===== config.mk =====
export PLATFORM = asap7
export DESIGN_NAME = mem_read_port_arbiter_flat
export DESIGN_NICKNAME = d
export VERILOG_FILES = /design/src/rtl/mem_read_port_arbiter_if.sv /design/src/rtl/mem_read_port_arbiter.sv /design/src/flat_wrapper.sv
export SDC_FILE = /design/constraint.sdc
export NUM_CORES = 1
export LEC_CHECK = 0
export ABC_CLOCK_PERIOD_IN_PS = 1755
export BUFFER_PORTS_ARGS = -buffer_cell BUFx2_ASAP7_75t_R
export CORE_UTILIZATION = 30
export CORNER = WC
export DETAILED_ROUTE_END_ITERATION = 10
export PLACE_DENSITY = 0.58
export SLEW_MARGIN = 20
export SYNTH_ARGS = -nofsm -noshare
export SYNTH_HDL_FRONTEND = slang
export SYNTH_SLANG_ARGS = --single-unit

===== constraint.sdc =====
# times in ps, capacitances in fF
create_clock -name clk -period 1755 [get_ports clk]
set_input_delay 351 -clock clk [delete_from_list [all_inputs] [get_ports clk]]
set_output_delay 351 -clock clk [all_outputs]
set_load 1 [all_outputs]

===== src/rtl/mem_read_port_arbiter_if.sv =====
// ---------------------------------------------------------------------------
// mem_read_port_arbiter_if
// Bundles the two requester handshakes (fetch port I, data-load port D) and
// the byte-wide memory read port of mem_read_port_arbiter.
//   i_req_* / d_req_*   : request valid/ready, start address, log2 size
//   i_resp_* / d_resp_* : one-cycle response valid and 64-bit LE data
//   raddr / rdata       : memory read address and same-cycle read byte
//   busy / owner        : arbiter status
// Modports:
//   slave  : the arbiter side
//   master : the requester/memory side (testbench or core)
// ---------------------------------------------------------------------------
interface mem_read_port_arbiter_if #(
  parameter int ADDR_W = 64
);
  logic              i_req_valid;
  logic              i_req_ready;
  logic [ADDR_W-1:0] i_req_addr;
  logic [1:0]        i_req_size;
  logic              i_resp_valid;
  logic [63:0]       i_resp_data;

  logic              d_req_valid;
  logic              d_req_ready;
  logic [ADDR_W-1:0] d_req_addr;
  logic [1:0]        d_req_size;
  logic              d_resp_valid;
  logic [63:0]       d_resp_data;

  logic [ADDR_W-1:0] raddr;
  logic [7:0]        rdata;
  logic              busy;
  logic              owner;

  modport slave (
    input  i_req_valid, i_req_addr, i_req_size,
    input  d_req_valid, d_req_addr, d_req_size,
    input  rdata,
    output i_req_ready, i_resp_valid, i_resp_data,
    output d_req_ready, d_resp_valid, d_resp_data,
    output raddr, busy, owner
  );

  modport master (
    output i_req_valid, i_req_addr, i_req_size,
    output d_req_valid, d_req_addr, d_req_size,
    output rdata,
    input  i_req_ready, i_resp_valid, i_resp_data,
    input  d_req_ready, d_resp_valid, d_resp_data,
    input  raddr, busy, owner
  );
endinterface


===== src/rtl/mem_read_port_arbiter.sv =====
// ---------------------------------------------------------------------------
// mem_read_port_arbiter
// Shares one byte-wide memory read port between instruction fetch (I) and
// data load (D). A granted request reads 1/2/4/8 consecutive bytes, one per
// cycle, assembles them little-endian into a 64-bit word and returns it with
// a one-cycle valid pulse to the requester that owned the transaction.
// Ties alternate: the requester that did not win last time wins.
// Ports:
//   clk   : system clock
//   reset : synchronous active-high reset, aborts any transaction
//   bus   : mem_read_port_arbiter_if.slave (requests, responses, memory port,
//           busy/owner status)
// ---------------------------------------------------------------------------
module mem_read_port_arbiter #(
  parameter int ADDR_W    = 64,
  parameter bit TIE_FIRST = 1'b0
) (
  input  logic                     clk,
  input  logic                     reset,
  mem_read_port_arbiter_if.slave   bus
);

  typedef enum logic [1:0] {
    ST_IDLE = 2'd0,
    ST_READ = 2'd1,
    ST_RESP = 2'd2
  } state_t;

  state_t            r_state;
  logic [2:0]        r_count;
  logic [1:0]        r_size;
  logic [ADDR_W-1:0] r_raddr;
  logic              r_owner;
  logic              r_last_owner;
  logic              r_busy;
  logic              r_i_resp_valid;
  logic              r_d_resp_valid;
  logic [7:0]        r_asm [8];

  logic              w_idle;
  logic              w_i_grant;
  logic              w_d_grant;
  logic              w_accept;
  logic [ADDR_W-1:0] w_sel_addr;
  logic [1:0]        w_sel_size;
  logic [2:0]        w_last_idx;
  logic              w_last;
  logic [63:0]       w_asm;

  // Grant is combinational in IDLE only; a reset cycle never accepts.
  assign w_idle    = (r_state == ST_IDLE) && !reset;
  // On a tie, the requester that is not last_owner wins.
  assign w_i_grant = w_idle && bus.i_req_valid && (!bus.d_req_valid || r_last_owner);
  assign w_d_grant = w_idle && bus.d_req_valid && (!bus.i_req_valid || !r_last_owner);
  assign w_accept  = w_i_grant || w_d_grant;

  assign w_sel_addr = w_d_grant ? bus.d_req_addr : bus.i_req_addr;
  assign w_sel_size = w_d_grant ? bus.d_req_size : bus.i_req_size;

  // Index of the final byte: (1 << size) - 1.
  always_comb begin
    w_last_idx = 3'd0;
    case (r_size)
      2'd0:    w_last_idx = 3'd0;
      2'd1:    w_last_idx = 3'd1;
      2'd2:    w_last_idx = 3'd3;
      default: w_last_idx = 3'd7;
    endcase
  end

  assign w_last = (r_count == w_last_idx);

  // Control FSM. raddr is kept as a running register (base + count) so the
  // memory address leaves a flop; it wraps naturally at 2^ADDR_W.
  always_ff @(posedge clk) begin
    if (reset) begin
      r_state        <= ST_IDLE;
      r_count        <= 3'd0;
      r_size         <= 2'd0;
      r_raddr        <= '0;
      r_owner        <= 1'b0;
      r_last_owner   <= ~TIE_FIRST;
      r_busy         <= 1'b0;
      r_i_resp_valid <= 1'b0;
      r_d_resp_valid <= 1'b0;
    end else begin
      r_i_resp_valid <= 1'b0;
      r_d_resp_valid <= 1'b0;
      case (r_state)
        ST_IDLE: begin
          if (w_accept) begin
            r_raddr      <= w_sel_addr;
            r_size       <= w_sel_size;
            r_owner      <= w_d_grant;
            r_last_owner <= w_d_grant;
            r_count      <= 3'd0;
            r_busy       <= 1'b1;
            r_state      <= ST_READ;
          end
        end
        ST_READ: begin
          if (w_last) begin
            r_count        <= 3'd0;
            r_raddr        <= '0;
            r_i_resp_valid <= !r_owner;
            r_d_resp_valid <= r_owner;
            r_state        <= ST_RESP;
          end else begin
            r_count <= r_count + 3'd1;
            r_raddr <= r_raddr + {{(ADDR_W-1){1'b0}}, 1'b1};
          end
        end
        ST_RESP: begin
          r_busy  <= 1'b0;
          r_state <= ST_IDLE;
        end
        default: begin
          r_state <= ST_IDLE;
        end
      endcase
    end
  end

  // Byte lanes of the assembly register. Cleared on accept so bytes above
  // the transfer size read back as zero.
  genvar gi;
  generate
    for (gi = 0; gi < 8; gi++) begin : g_lane
      always_ff @(posedge clk) begin
        if (reset || w_accept) begin
          r_asm[gi] <= 8'h00;
        end else if ((r_state == ST_READ) && (r_count == 3'(gi))) begin
          r_asm[gi] <= bus.rdata;
        end
      end
      assign w_asm[gi*8 +: 8] = r_asm[gi];
    end
  endgenerate

  assign bus.i_req_ready  = w_i_grant;
  assign bus.d_req_ready  = w_d_grant;
  assign bus.i_resp_valid = r_i_resp_valid;
  assign bus.d_resp_valid = r_d_resp_valid;
  // Data holds after RESP until the next accept; only resp_valid qualifies it.
  assign bus.i_resp_data  = w_asm;
  assign bus.d_resp_data  = w_asm;
  assign bus.raddr        = (r_state == ST_READ) ? r_raddr : '0;
  assign bus.busy         = r_busy;
  assign bus.owner        = r_owner;

endmodule


===== src/flat_wrapper.sv =====
// flat-port wrapper written by rule: the top's interface ports become plain ports
module mem_read_port_arbiter_flat 
#(
  parameter int ADDR_W    = 64,
  parameter bit TIE_FIRST = 1'b0
)
  (clk, reset, bus_i_req_valid, bus_i_req_addr, bus_i_req_size, bus_d_req_valid, bus_d_req_addr, bus_d_req_size, bus_rdata, bus_i_req_ready, bus_i_resp_valid, bus_i_resp_data, bus_d_req_ready, bus_d_resp_valid, bus_d_resp_data, bus_raddr, bus_busy, bus_owner);
  mem_read_port_arbiter_if #(.ADDR_W(ADDR_W)) bus_i ();
  input  logic clk;
  input  logic reset;
  input wire logic [$bits(bus_i.i_req_valid)-1:0] bus_i_req_valid;
  input wire logic [$bits(bus_i.i_req_addr)-1:0] bus_i_req_addr;
  input wire logic [$bits(bus_i.i_req_size)-1:0] bus_i_req_size;
  input wire logic [$bits(bus_i.d_req_valid)-1:0] bus_d_req_valid;
  input wire logic [$bits(bus_i.d_req_addr)-1:0] bus_d_req_addr;
  input wire logic [$bits(bus_i.d_req_size)-1:0] bus_d_req_size;
  input wire logic [$bits(bus_i.rdata)-1:0] bus_rdata;
  output wire logic [$bits(bus_i.i_req_ready)-1:0] bus_i_req_ready;
  output wire logic [$bits(bus_i.i_resp_valid)-1:0] bus_i_resp_valid;
  output wire logic [$bits(bus_i.i_resp_data)-1:0] bus_i_resp_data;
  output wire logic [$bits(bus_i.d_req_ready)-1:0] bus_d_req_ready;
  output wire logic [$bits(bus_i.d_resp_valid)-1:0] bus_d_resp_valid;
  output wire logic [$bits(bus_i.d_resp_data)-1:0] bus_d_resp_data;
  output wire logic [$bits(bus_i.raddr)-1:0] bus_raddr;
  output wire logic [$bits(bus_i.busy)-1:0] bus_busy;
  output wire logic [$bits(bus_i.owner)-1:0] bus_owner;
  assign bus_i.i_req_valid = bus_i_req_valid;
  assign bus_i.i_req_addr = bus_i_req_addr;
  assign bus_i.i_req_size = bus_i_req_size;
  assign bus_i.d_req_valid = bus_d_req_valid;
  assign bus_i.d_req_addr = bus_d_req_addr;
  assign bus_i.d_req_size = bus_d_req_size;
  assign bus_i.rdata = bus_rdata;
  assign bus_i_req_ready = bus_i.i_req_ready;
  assign bus_i_resp_valid = bus_i.i_resp_valid;
  assign bus_i_resp_data = bus_i.i_resp_data;
  assign bus_d_req_ready = bus_i.d_req_ready;
  assign bus_d_resp_valid = bus_i.d_resp_valid;
  assign bus_d_resp_data = bus_i.d_resp_data;
  assign bus_raddr = bus_i.raddr;
  assign bus_busy = bus_i.busy;
  assign bus_owner = bus_i.owner;
  mem_read_port_arbiter #(.ADDR_W(ADDR_W), .TIE_FIRST(TIE_FIRST)) u_core (.clk(clk), .reset(reset), .bus(bus_i));
endmodule

Word level (Yosys, flattened, before mapping)
Memories as Yosys holds them, arrays and structs flattened.
Cells that the tools add are included.
W data, S select, Z words.
- flip-flop bits (word level): 76
- memory bits (writable): 64
- input port bits: 144
- word-level logic and storage cells: 117
- memories kept: 1
- add/sub/neg operators: 2
- equal/unequal tests: 14
- muxes and demuxes: 49
- bitwise logic cells: 10
- reductions and logical operators: 32
- memories (name ; words ; width ; rd ports ; clocked after Yosys merged registers in ; write ports ; line ; source):
    u_core.r_asm ; 8 ; 8 ; 8 ; 0 ; 8 ; mem_read_port_arbiter.sv:38 ; logic [7:0] r_asm [8];
- operators with widths (kind ; count):
    $mux W64 ; 4
    $pmux W64 S2 ; 1
    $add A64 B1 Y64 const B ; 1
    $mux W8 ; 8
    $mux W1 ; 27
    $logic_and A1 B1 Y1 ; 13
    $eq A3 B3 Y1 const B ; 4
    $pmux W3 S3 ; 1
    $or A1 B1 Y1 ; 8
    $reduce_and A2 Y1 ; 4
    $eq A3 B2 Y1 const B ; 2
    $mux W2 ; 3
    $mux W3 ; 2
    $pmux W3 S2 ; 1
    $logic_not A1 Y1 ; 5
    $eq A2 B1 Y1 const B ; 2
    $eq A2 B2 Y1 const B ; 2
    $logic_not A2 Y1 ; 2
    $logic_or A1 B1 Y1 ; 4
    $ne A2 B1 Y1 const B ; 2
    $pmux W2 S2 ; 1
    $reduce_bool A2 Y1 ; 2
    $add A3 B1 Y3 const B ; 1
    $eq A3 B1 Y1 const B ; 1
    other kinds (5) ; 6

Depth between registers and ports, before layout
Gate-level depths: netlist of run 1.
- depth after elaboration: 9
- depth in mapped cells: 10

Worst setup path before layout of run 1
Ideal clock, no wire load.
- kind: in2out
- from: input bus_i_req_valid
- to: output bus_d_req_ready
- arrival: 530.2 ps
- required time: 1404.0 ps
- setup slack: 873.8 ps
- stages on the path: 5
- cells stage by stage: INVx1 -> OA21x2 -> NAND2x1 -> BUFx2 -> INVx1
- word-level cells in the longest chain between the ends: 3
- ends and longest elaborated chain (element ; line ; source):
    from (decl) ; flat_wrapper.sv:11 ; input wire logic [$bits(bus_i.i_req_valid)-1:0] bus_i_req_valid;
    $logic_not A1 Y1 ; mem_read_port_arbiter.sv:54 ; assign w_d_grant = w_idle && bus.d_req_valid && (!bus.i_req_valid || !r_last_owner);
    $logic_or A1 B1 Y1 ; mem_read_port_arbiter.sv:54 ;
    $logic_and A1 B1 Y1 ; mem_read_port_arbiter.sv:54 ;
    to (decl) ; flat_wrapper.sv:21 ; output wire logic [$bits(bus_i.d_req_ready)-1:0] bus_d_req_ready;
Every way passes these cells.

Worst setup path after layout of run 1
Ends and elaborated chain as after synthesis.

==> qor.csv, run 1 <==
stage,metric,value,unit
outcome,status,"finished, final reports clean",
critical_path,reg2reg_depth,7,
run,max-cap-violations,0,
timing,clock_skew,10.25,ps
routing,dr.pass1.iters,6,
synth,synth.avg_cell_area,0.1115,µm²
routing,routed_wirelength,4.523,mm
synth,synth-main-ff-cell,DFFHQNx1,
routing,m4_length,562,µm
hold_path,hp-class,reg -> reg,
final_layout,final_area,165.9,µm²
floorplan,ioPinCount,342,
timing,fin_crit_sh,60.25,%
timing,min_period,1057,ps
routing,drtIter0Drc,318,
final_layout,final_util,36.18,%
timing,drv_slew,0,
grt,grt.total_usage,9.345,%
power_and_ir_drop,p_leak,2165,nW
synth,synth_nets,1393,
synth,ys.warnings.count,1,
grt,grt_pass1_vias,11260,
floorplan,rows,79,
timing,timing.final.ws_setup,697.6,ps
placed_design,io_buffers,341,
routing,drc,0,
final_layout,nNetsFinal,1579,
final_layout,instances_no_fill,1606,
clock_network,clk_latency,116,ps
timing,whs,95.53,ps
clock_network,clkSinkCount,140,
critical_path,cp-end-kind,output port,
clock_network,htree_levels,4,
routing,ant_nets,0,
final_layout,area_delta_synth_final,19.10,%
timing,relSlewSlack,24.36,%
synth,synth.yosys.seq_area_share,29.31,%
clock_network,cts_root_buffer,BUFx8,
timing,setup_viol,0,
timing,hold_violations,0,
floorplan,dieArea,554.4,µm²
routing,dr_wl_m3,2.005,mm
placed_design,placedCellCount,1570,
critical_path,required,1404,ps
hold_path,min_path_cells,1,
critical_path,worst_setup_path_start_kind,input pin,
routing,maxUsedRoutingLayer,M5,
hold_path,min_from,u_core.r_raddr[62],
clock_network,cts_resized,0,
final_layout,drive_gt1_share,36.05,%
floorplan,coreArea,458.4,µm²
timing,rsz0062_at_grt,false,
placed_design,dp_hpwl,3.381,mm
clock_network,clockBufferDepth,2,
clock_network,hold_buffers,0,
clock_network,cts_setup_buffers,0,
routing,routed-via-count,12640,
floorplan,die_x,23.55,µm
synth,synth_cell_types,33,
critical_path,crit_arrival,706,ps
critical_path,crit_fanout,28,
floorplan,start_util,30.38,%
timing,worst_pin_slew,242.1,ps
power_and_ir_drop,ir_drop,0.7939,mV
critical_path,reg2reg_to,u_core.r_raddr[47],
placed_design,place_congestion,0.5879,
critical_path,r2r_slack,1020,ps
power_and_ir_drop,p_per_area,1743,nW/µm²
grt,grt_max_degree,76,
final_layout,num-fill-cells,2255,
critical_path,reg2reg_from,u_core.r_count[0],
grt,grt_overflow,0,
clock_network,clk_pin_slew_worst_paths,20,ps
grt,grt_pass1_wl,6.495,mm
synth,syn_inst,1249,
placed_design,post-place-ws,701.5,ps
routing,viasPerCell,7.871,
synth,yosys_register_bits,140,
routing,route.layer.m2.wl,1.790,mm
final_layout,diodes,0,
clock_network,cts_tree,built,
placed_design,placed_cell_area,155.7,µm²
timing,fin_tns_setup,0,ps
power_and_ir_drop,p_total,289.2,µW
synth,async_flop_share,0,%
synth,synth_area,139.3,µm²
hold_path,whs_endpoint,u_core.r_raddr[62],
floorplan,dieHeight,23.55,µm
routing,wl_per_cell,2.816,µm
critical_path,worstSetupPathType,in -> out,
timing,fmax,945.7,MHz
clock_network,numCtsBuffers,17,
power by group:
group	total, mW	internal, mW	switching [mW]
combinational	0.0841	0.0379	0.0446
sequential	0.0988	0.0872	0.0112
clock	0.106	0.0662	0.0400
total	0.289	0.191	0.0958
Yosys cell counts (all sizes together) (3+ instances only):
cell | number | share of area [%]
NAND2 | 39 | 2.4
OR4 | 46 | 3.4
AOI221 | 5 | 0.73
OAI21 | 34 | 2.8
OR3 | 49 | 3.1
AOI211 | 14 | 1.8
AO32 | 20 | 1.7
AO221 | 10 | 1.0
NOR2 | 45 | 2.8
OA21 | 63 | 4.6
AND3 | 182 | 11
NOR3 | 7 | 0.81
AOI21 | 23 | 1.9
AO22 | 10 | 0.94
OA211 | 25 | 2.1
OR2 | 16 | 1.0
DFFHQN | 140 | 29
AND4 | 3 | 0.22
BUF | 194 | 10
AND2 | 14 | 0.88
OR5 | 19 | 1.6
INV | 124 | 3.9
AO21 | 154 | 9.7
XNOR2 | 3 | 0.35
registers in the layout, indices dropped and copies added, names as in the netlist, 2 cells and up:
name	cells
u_core.r_raddr	64
u_core.r_state	2
u_core.r_asm	64
u_core.r_size	2
u_core.r_count	3
worst max-delay path, stage by stage:
cell and delay [ps]:
BUFx2 29, INVx1 21, OA21x2 97, NAND2x1 86
INVx1 68, BUFx2 50
cell families (layout without fill, tap and decap cells):
group / after synthesis / after routing / share of synthesized area, %
buffers and inverters: 318 / 517 / 14.16
XOR/XNOR: 3 / 3 / 0.3455
AND/OR/NAND/NOR: 423 / 423 / 27.94
flip-flops: 140 / 140 / 29.31
AO/OA/AOI/OAI: 365 / 365 / 28.23
layout by cell type (no fill, tap or decap), drive strengths merged, types with 19 or more instances in the layout:
| master | count |
|---|---|
| OR5 | 19 |
| AO32 | 20 |
| INV | 129 |
| OA211 | 25 |
| AND3 | 182 |
| AOI21 | 23 |
| OR4 | 46 |
| NAND2 | 39 |
| OA21 | 63 |
| OR3 | 49 |
| NOR2 | 45 |
| DFFHQN | 140 |
| BUF | 382 |
| AO21 | 154 |
| OAI21 | 34 |
worst max path at each step:
stage | slack (ps) | endpoint | from | depth (start not counted)
6_report | 698 | bus_d_req_ready | bus_i_req_valid | 6
3_3_place_gp | 711 | bus_d_req_ready | bus_i_req_valid | 6
2_1_floorplan | 874 | bus_d_req_ready | bus_i_req_valid | 5
5_1_grt | 687 | bus_d_req_ready | bus_i_req_valid | 6
4_1_cts | 701 | bus_d_req_ready | bus_i_req_valid | 6
3_5_place_dp | 702 | bus_d_req_ready | bus_i_req_valid | 6
per-layer routing:
metal  vias to the layer above  GRT usage [%]
M7                           -              0
M1                        4708              -
M3                         950          17.57
M2                        6817          21.54
M4                         166          4.201
M6                           0              0
M5                           0          2.594
final cells by class:
class	count	area (µm²)	area share, %
clock buffers	21	6.459	3.894
clock inverters	11	2.566	1.547
inverters	124	5.453	3.288
multi-input cells	791	78.72	47.46
flip-flops and latches	140	40.84	24.62
well taps	158	4.607	2.778
repair buffers	361	27.22	16.41
Note: power is estimated with default switching activity, not from simulation.
==> inputs of run 2 (changes only) <==
--- a/config.mk
+++ b/config.mk
@@ -5,12 +5,12 @@
 export SDC_FILE = /design/constraint.sdc
 export NUM_CORES = 1
 export LEC_CHECK = 0
-export ABC_CLOCK_PERIOD_IN_PS = 1755
+export ABC_CLOCK_PERIOD_IN_PS = 920
 export BUFFER_PORTS_ARGS = -buffer_cell BUFx2_ASAP7_75t_R
 export CORE_UTILIZATION = 30
 export CORNER = WC
 export DETAILED_ROUTE_END_ITERATION = 10
-export PLACE_DENSITY = 0.58
+export PLACE_DENSITY = 0.6
 export SLEW_MARGIN = 20
 export SYNTH_ARGS = -nofsm -noshare
 export SYNTH_HDL_FRONTEND = slang
==> constraint.sdc (replaced) <==
# times in ps, capacitances in fF
create_clock -name clk -period 920 [get_ports clk]
set_input_delay 184 -clock clk [delete_from_list [all_inputs] [get_ports clk]]
set_output_delay 184 -clock clk [all_outputs]
set_load 1 [all_outputs]
==> run 2 against run 1 <==
  * Register-to-register slack worse by 760 ps
  * Sequential cell count stayed put
  * Largest power group unchanged
  * Design area is 0.71% higher
  * First-iteration DRC count is 12% lower
  * Clock skew is 0.75 ps higher
  * Highest routed layer is now M7
  * Count of clock-buffer cells in the layout is 4 lower
  * Worst hold slack worse by 5.0 ps
==> qor.csv, run 2 (same netlist as run 1, synthesis figures left out) <==
stage,metric,value,unit,change
critical_path,worst_setup_path_start_kind,register,,
final_layout,drive_gt1_share,36.14,%,+0.088 points
placed_design,io_buffers,341,,unchanged
power_and_ir_drop,p_per_area,3238,nW/µm²,+86%
clock_network,cts_root_buffer,BUFx8,,
hold_path,hp-class,reg -> reg,,
critical_path,cp-end-kind,output port,,
floorplan,ioPinCount,342,,unchanged
clock_network,hold_buffers,0,,unchanged
power_and_ir_drop,p_total,541.0,µW,+87%
final_layout,largestRegisters,"u_core.r_asm: 64 flops, u_core.r_raddr: 64 flops, u_core.r_count: 3 flops",,
floorplan,dieArea,554.4,µm²,unchanged
routing,routed-via-count,12650,,+0.032%
run,max-cap-violations,0,,unchanged
final_layout,nNetsFinal,1581,,+0.13%
routing,m4_length,564,µm,+0.36%
clock_network,cts_tree,built,,
timing,hold_violations,0,,unchanged
routing,viasPerCell,7.864,,about the same
grt,grt.total_usage,9.299,%,-0.045 points
critical_path,required,736,ps,-668 ps
critical_path,reg2reg_from,u_core.r_raddr[0],,
timing,fin_tns_setup,0,ps,unchanged
power_and_ir_drop,p_sw_share,35.06,%,+1.9 points
power_and_ir_drop,pwr-share-comb,29.8,%,+0.7 points
final_layout,final_cell_mix,"349 x BUFx2, 182 x AND3x1, 154 x AO21x1",,
timing,min_period,757.3,ps,
clock_network,cts_setup_buffers,0,,unchanged
clock_network,cts_resized,0,,unchanged
routing,routed_wirelength,4.461,mm,-1.4%
timing,rsz0062_at_grt,false,,
final_layout,instances_no_fill,1608,,+0.12%
floorplan,dieHeight,23.55,µm,unchanged
power_and_ir_drop,p_switching,189.6,µW,+98%
timing,whs,90.55,ps,-4.980 ps
outcome,status,"finished, final reports clean",,
final_layout,num-fill-cells,2187,,-3.0%
clock_network,clkSinkCount,140,,unchanged
routing,ant_nets,0,,unchanged
critical_path,r2r_slack,257,ps,-763 ps
routing,route.layer.m2.wl,1.701,mm,-5.0%
floorplan,start_util,30.38,%,unchanged
critical_path,crit_arrival,573,ps,-133 ps
power_and_ir_drop,ir_drop,1.876,mV,+140%
power_and_ir_drop,intPower,349.1,µW,+83%
clock_network,numCtsBuffers,17,,unchanged
power_and_ir_drop,seq_power_share,34.8,%,+0.6 points
routing,dr.pass1.iters,4,,-2
final_layout,layout_commonest_cell,BUFx2,,
placed_design,placedCellCount,1570,,unchanged
floorplan,coreArea,458.4,µm²,unchanged
timing,drv_slew,0,,unchanged
grt,grt_max_degree,85,,+12%
critical_path,crit_fanout,43,,+54%
clock_network,clk_pin_slew_worst_paths,22,ps,+2 ps
final_layout,diodes,0,,unchanged
timing,clock_skew,11.00,ps,+0.7495 ps
clock_network,htree_levels,4,,unchanged
clock_network,clk_latency,116,ps,about the same
critical_path,critPathMaxStageDelay,152,ps,+55 ps
grt,grt_pass1_wl,6.494,mm,about the same
routing,dr_wl_m3,2.023,mm,+0.90%
final_layout,multiInputGateArea,78.72,µm²,unchanged
routing,wl_per_cell,2.774,µm,-1.5%
floorplan,rows,79,,unchanged
timing,worst_pin_slew,235.9,ps,-6.188 ps
floorplan,die_x,23.55,µm,unchanged
timing,fin_crit_sh,82.32,%,
routing,drc,0,,unchanged
clock_network,clockBufferDepth,2,,unchanged
grt,grt_pass1_vias,11250,,-0.062%
critical_path,crit_start,u_core.r_state[1],,
critical_path,worstSetupPathType,reg -> out,,
timing,relSlewSlack,26.29,%,+1.9 points
timing,fmax,1320,MHz,
final_layout,layout.area.seq,40.84,µm²,unchanged
critical_path,cp_cell_sequence,NAND2x1 > BUFx6f > BUFx24 > BUFx24 > NOR2x1 > BUFx2,,
hold_path,min_from,u_core.bus.owner,,
critical_path,crit_path_frequent_cell,BUFx24,,
power_and_ir_drop,p_leak,2177,nW,+0.55%
grt,grt_overflow,0,,unchanged
placed_design,dp_hpwl,3.352,mm,-0.87%
critical_path,cp_slowest_cell,DFFHQNx2,,
routing,drtIter0Drc,279,,-12%
timing,setup_viol,0,,unchanged
final_layout,area_delta_synth_final,19.94,%,
power_and_ir_drop,pwr-share-clk,35.4,%,-1.4 points
placed_design,place_congestion,0.5910,,+0.53%
==> run 2: cell count changes in the layout (fill, tap and decap cells not counted), moves of 2 or more <==
cell and delta:
BUFx3 +2, CKINVDCx8 +5, BUFx12f -2, BUFx2 -5
==> run 2: worst paths after layout <==
path	cells after the start	to
max reg2reg	6	u_core.r_raddr[57]
max	6	bus_raddr[44]
min reg2reg	1	u_core.bus.i_resp_valid
min	1	u_core.bus.i_resp_valid
==> run 2: per-layer routing <==
layer	track usage, %	part of all wire, %
M7	0.04016	0.045
M6	0.1658	0.18
M5	2.479	3.6
M4	4.291	13
M3	17.68	45
M2	21.05	38
==> run 2: final cells by class <==
class | instances | share of cell area (%)
multi-input cells | 791 | 47.12
flip-flops and latches | 140 | 24.45
repair buffers | 363 | 16.78
inverters | 124 | 3.264
clock buffers | 17 | 3.177
well taps | 158 | 2.758
clock inverters | 15 | 2.444
==> run 2: power by group through the flow <==
stage,Sequential [mW],Clock (mW),Combinational [mW]
after floorplan,0.184,0,0.135
after global placement,0.192,0,0.153
after detailed placement,0.192,0,0.154
after CTS,0.188,0.193,0.155
after global routing,0.189,0.199,0.169
final,0.188,0.192,0.161
==> run 2: worst max-delay path, delay by kind of cell (launching register included) <==
family                 cells  cell delay, ps
buffers and inverters      4             174
flip-flops                 1             152
AND/OR/NAND/NOR            2              89
==> run 2: metrics by stage <==
step,instance area [µm²],utilization (%),setup slack [ps]
6_report,167.0,36.44,162.7
5_1_grt,167.0,36.44,151.3
4_1_cts,165.3,36.05,104.4
3_5_place_dp,155.9,34.00,216.3
3_3_place_gp,155.9,34.00,220.8
2_1_floorplan,139.3,-,266.4
==> inputs of run 3 (changes only) <==
--- a/config.mk
+++ b/config.mk
@@ -5,12 +5,13 @@
 export SDC_FILE = /design/constraint.sdc
 export NUM_CORES = 1
 export LEC_CHECK = 0
-export ABC_CLOCK_PERIOD_IN_PS = 920
+export ABC_AREA = 1
+export ABC_CLOCK_PERIOD_IN_PS = 630
 export BUFFER_PORTS_ARGS = -buffer_cell BUFx2_ASAP7_75t_R
 export CORE_UTILIZATION = 30
 export CORNER = WC
 export DETAILED_ROUTE_END_ITERATION = 10
-export PLACE_DENSITY = 0.6
+export PLACE_DENSITY = 0.59
 export SLEW_MARGIN = 20
 export SYNTH_ARGS = -nofsm -noshare
 export SYNTH_HDL_FRONTEND = slang
==> constraint.sdc (replaced) <==
# times in ps, capacitances in fF
create_clock -name clk -period 630 [get_ports clk]
set_input_delay 126 -clock clk [delete_from_list [all_inputs] [get_ports clk]]
set_output_delay 126 -clock clk [all_outputs]
set_load 1 [all_outputs]
==> run 3 against run 2 <==
  * Sequential power rose by 43%
  * Combinational power rose by 42%
  * Worst setup slack got worse by 130 ps
  * Register-to-register slack got worse by 180 ps
  * Non-clock buffer count rose by 5
  * First-iteration DRC count fell by 57%
  * Highest routed layer is now M5
==> qor.csv, run 3 <==
stage,metric,value,unit,change
clock_network,clk_latency,119,ps,+3 ps
critical_path,critPathMaxStageDelay,105,ps,-47 ps
timing,hold_violations,0,,unchanged
synth,synth_common_cells,"226 x NAND2x1, 170 x INVx1, 163 x NOR2x1",,
routing,routed_wirelength,4.763,mm,+6.8%
synth,synth_fa_ha_area_share,0,%,unchanged
grt,grt_max_degree,68,,-20%
routing,drtIter0Drc,121,,-57%
grt,busiest_layer,M2,,
synth,syn_inst,1446,,+16%
critical_path,cp_cell_sequence,AND3x4 > NAND2x1 > INVx1 > BUFx2 > BUFx2,,
clock_network,clkSinkCount,140,,unchanged
clock_network,clk_pin_slew_worst_paths,20,ps,about the same
timing,clock_skew,10.98,ps,-0.02610 ps
critical_path,cp_slowest_cell,DFFHQNx1,,
critical_path,crit_fanout,18,,-58%
clock_network,clockBufferDepth,2,,unchanged
critical_path,r2r_slack,81,ps,-176 ps
floorplan,rows,84,,+6.3%
grt,grt_pass1_vias,12770,,+13%
synth,ys.warnings.count,1,,unchanged
timing,relSlewSlack,25.47,%,-0.82 points
final_layout,final_cell_mix,"352 x BUFx2, 226 x NAND2x1, 167 x INVx1",,
timing,fin_tns_setup,0,ps,unchanged
timing,fmax,1668,MHz,
clock_network,numCtsBuffers,17,,unchanged
routing,ant_nets,0,,unchanged
grt,grt_overflow,0,,unchanged
floorplan,die_x,24.94,µm,+5.9%
synth,synth_area_leader_cell,DFFHQNx1,,
final_layout,final_area,188.6,µm²,+13%
placed_design,place_congestion,0.5787,,-2.1%
critical_path,crit_path_frequent_cell,BUFx2,,
floorplan,start_util,30.40,%,about the same
grt,m2_usage,20.71,%,-0.34 points
synth,synth.most_common_cell,NAND2x1,,
critical_path,crit_arrival,473,ps,-100 ps
grt,grt_pass1_wl,7.057,mm,+8.7%
run,max-cap-violations,0,,unchanged
final_layout,instances_no_fill,1876,,+17%
critical_path,worstSetupPathType,reg -> out,,
synth,synth_xor_area_share,1.931,%,+1.6 points
timing,setup_viol,0,,unchanged
final_layout,diodes,0,,unchanged
hold_path,hp-class,in -> reg,,
placed_design,io_buffers,341,,unchanged
synth,synth_area,157.8,µm²,+13%
critical_path,worst_setup_path_start_kind,register,,
synth,synth.yosys.seq_area_share,25.86,%,-3.4 points
clock_network,cts_root_buffer,BUFx8,,
power_and_ir_drop,p_leak,2400,nW,+10%
power_and_ir_drop,ir_drop,1.484,mV,-21%
synth,synth-main-ff-cell,DFFHQNx1,,
synth,synth_cell_types,27,,-18%
synth,synthDominantCellAreaShare,25.86,%,-3.4 points
floorplan,dieHeight,24.94,µm,+5.9%
timing,min_period,599.5,ps,
synth,yosys_register_bits,140,,unchanged
timing,rsz0062_at_grt,false,,
placed_design,placed_cell_area,179.6,µm²,+15%
floorplan,coreArea,519.3,µm²,+13%
grt,grtUsagem4,3.342,%,-0.95 points
synth,synthTopCellsByArea,"DFFHQNx1 26%, NAND2x1 13%, OAI21x1 12%, AOI21x1 12%, NOR2x1 9.0%",,
synth,synth_nets,1590,,+14%
synth,synth_comb_area_leader,simple AND/OR/NAND/NOR gates,,
final_layout,largestRegisters,"u_core.r_asm: 64 flops, u_core.r_raddr: 64 flops, u_core.r_count: 3 flops",,
synth,synth-simple-area-share,32.17,%,+4.2 points
final_layout,drive_gt1_share,27.22,%,-8.9 points
placed_design,dp_hpwl,3.753,mm,+12%
routing,routed-via-count,13140,,+3.9%
routing,drc,0,,unchanged
placed_design,placedCellCount,1841,,+17%
synth,async_flop_share,0,%,unchanged
power_and_ir_drop,p_per_area,4134,nW/µm²,+28%
routing,dr.pass1.iters,4,,unchanged
routing,viasPerCell,7.005,,-11%
critical_path,cp-end-kind,output port,,
timing,drv_slew,0,,unchanged
floorplan,dieArea,621.9,µm²,+12%
routing,wl_per_cell,2.539,µm,-8.5%
synth,synth_compound_area_share,28.56,%,+0.33 points
final_layout,nNetsFinal,1839,,+16%
floorplan,ioPinCount,342,,unchanged
outcome,status,"finished, final reports clean",,
final_layout,num-fill-cells,2598,,+19%
synth,synth.avg_cell_area,0.1092,µm²,-2.1%
grt,m3_usage,18.30,%,+0.62 points
timing,worst_pin_slew,238.5,ps,+2.615 ps
final_layout,area_delta_synth_final,19.48,%,
final_layout,layout_commonest_cell,BUFx2,,
timing,fin_crit_sh,95.16,%,
grt,grt.total_usage,9.283,%,-0.017 points
clock_network,htree_levels,4,,unchanged
critical_path,required,504,ps,-232 ps
clock_network,cts_tree,built,,
run 3: cell count changes in the layout (fill, tap and decap cells not counted), sizes merged, moves of 53 or more:
cell,before,now
NOR2,45,165
OAI21,34,160
AO21,154,75
AOI21,23,157
NAND2,39,227
INV,128,181
run 3: final timing paths:
check	start	endpoint	cells after the start
worst max-delay path	u_core.r_state[0]	bus_d_req_ready	5
worst min-delay path	bus_d_req_size[1]	u_core.r_size[1]	3
worst max register to register	u_core.r_state[0]	u_core.r_raddr[59]	9
worst min register to register	u_core.r_size[0]	u_core.r_size[0]	1
run 3: cell families (layout without fill, tap and decap cells):
logic type,count (synthesis),after routing
compound gates,407,407
xor+xnor,19,19
buf+inv,311,573
flops,140,140
simple gates,569,569
run 3: metrics by stage:
stage	utilization (%)	hold WS, ps	total power, mW	setup slack (ps)
floorplan	-	80.82	0.4564	131.1
global placement	34.59	84.10	0.5033	44.22
detailed placement	34.59	86.42	0.5049	35.86
CTS	36.20	35.45	0.7840	9.463
global route	36.32	30.79	0.8070	7.991
finish	36.32	38.83	0.7797	30.52
run 3: report_power, final:
| group | internal [mW] | switching (mW) | total (mW) | leakage, nW |
|---|---|---|---|---|
| clock network | 0.168 | 0.113 | 0.281 | 154 |
| logic | 0.0865 | 0.141 | 0.229 | 1870 |
| registers | 0.242 | 0.0270 | 0.269 | 373 |
run 3: layer usage:
| layer | routed length [µm] | share of wire (%) |
|---|---|---|
| M2 | 1915 | 40 |
| M7 | 0 | 0 |
| M6 | 0 | 0 |
| M4 | 436 | 9.2 |
| M5 | 189 | 4.0 |
| M3 | 2221 | 47 |
run 3: cell type report:
class | instances | area, µm² | share of cell area, %
multi-input cells | 995 | 98.91 | 52.45
flip-flops and latches | 140 | 40.85 | 21.66
repair buffers | 368 | 27.77 | 14.73
inverters | 173 | 7.815 | 4.144
clock buffers | 19 | 5.817 | 3.085
well taps | 168 | 4.899 | 2.598
clock inverters | 13 | 2.522 | 1.337
run 3: worst max-delay path: cells and delay by family, from the launching register on:
| kind | cells | cell delay [ps] |
|---|---|---|
| buffers and inverters | 3 | 134 |
| and+or+nand+nor | 2 | 110 |
| DFF | 1 | 105 |
run 3: repair_timing:
action	in CTS	in global routing
gates resized for setup	0	1
endpoints found under the hold margin	0	0
setup buffers	0	1
setup endpoints to repair	0	24
hold buffers	0	0
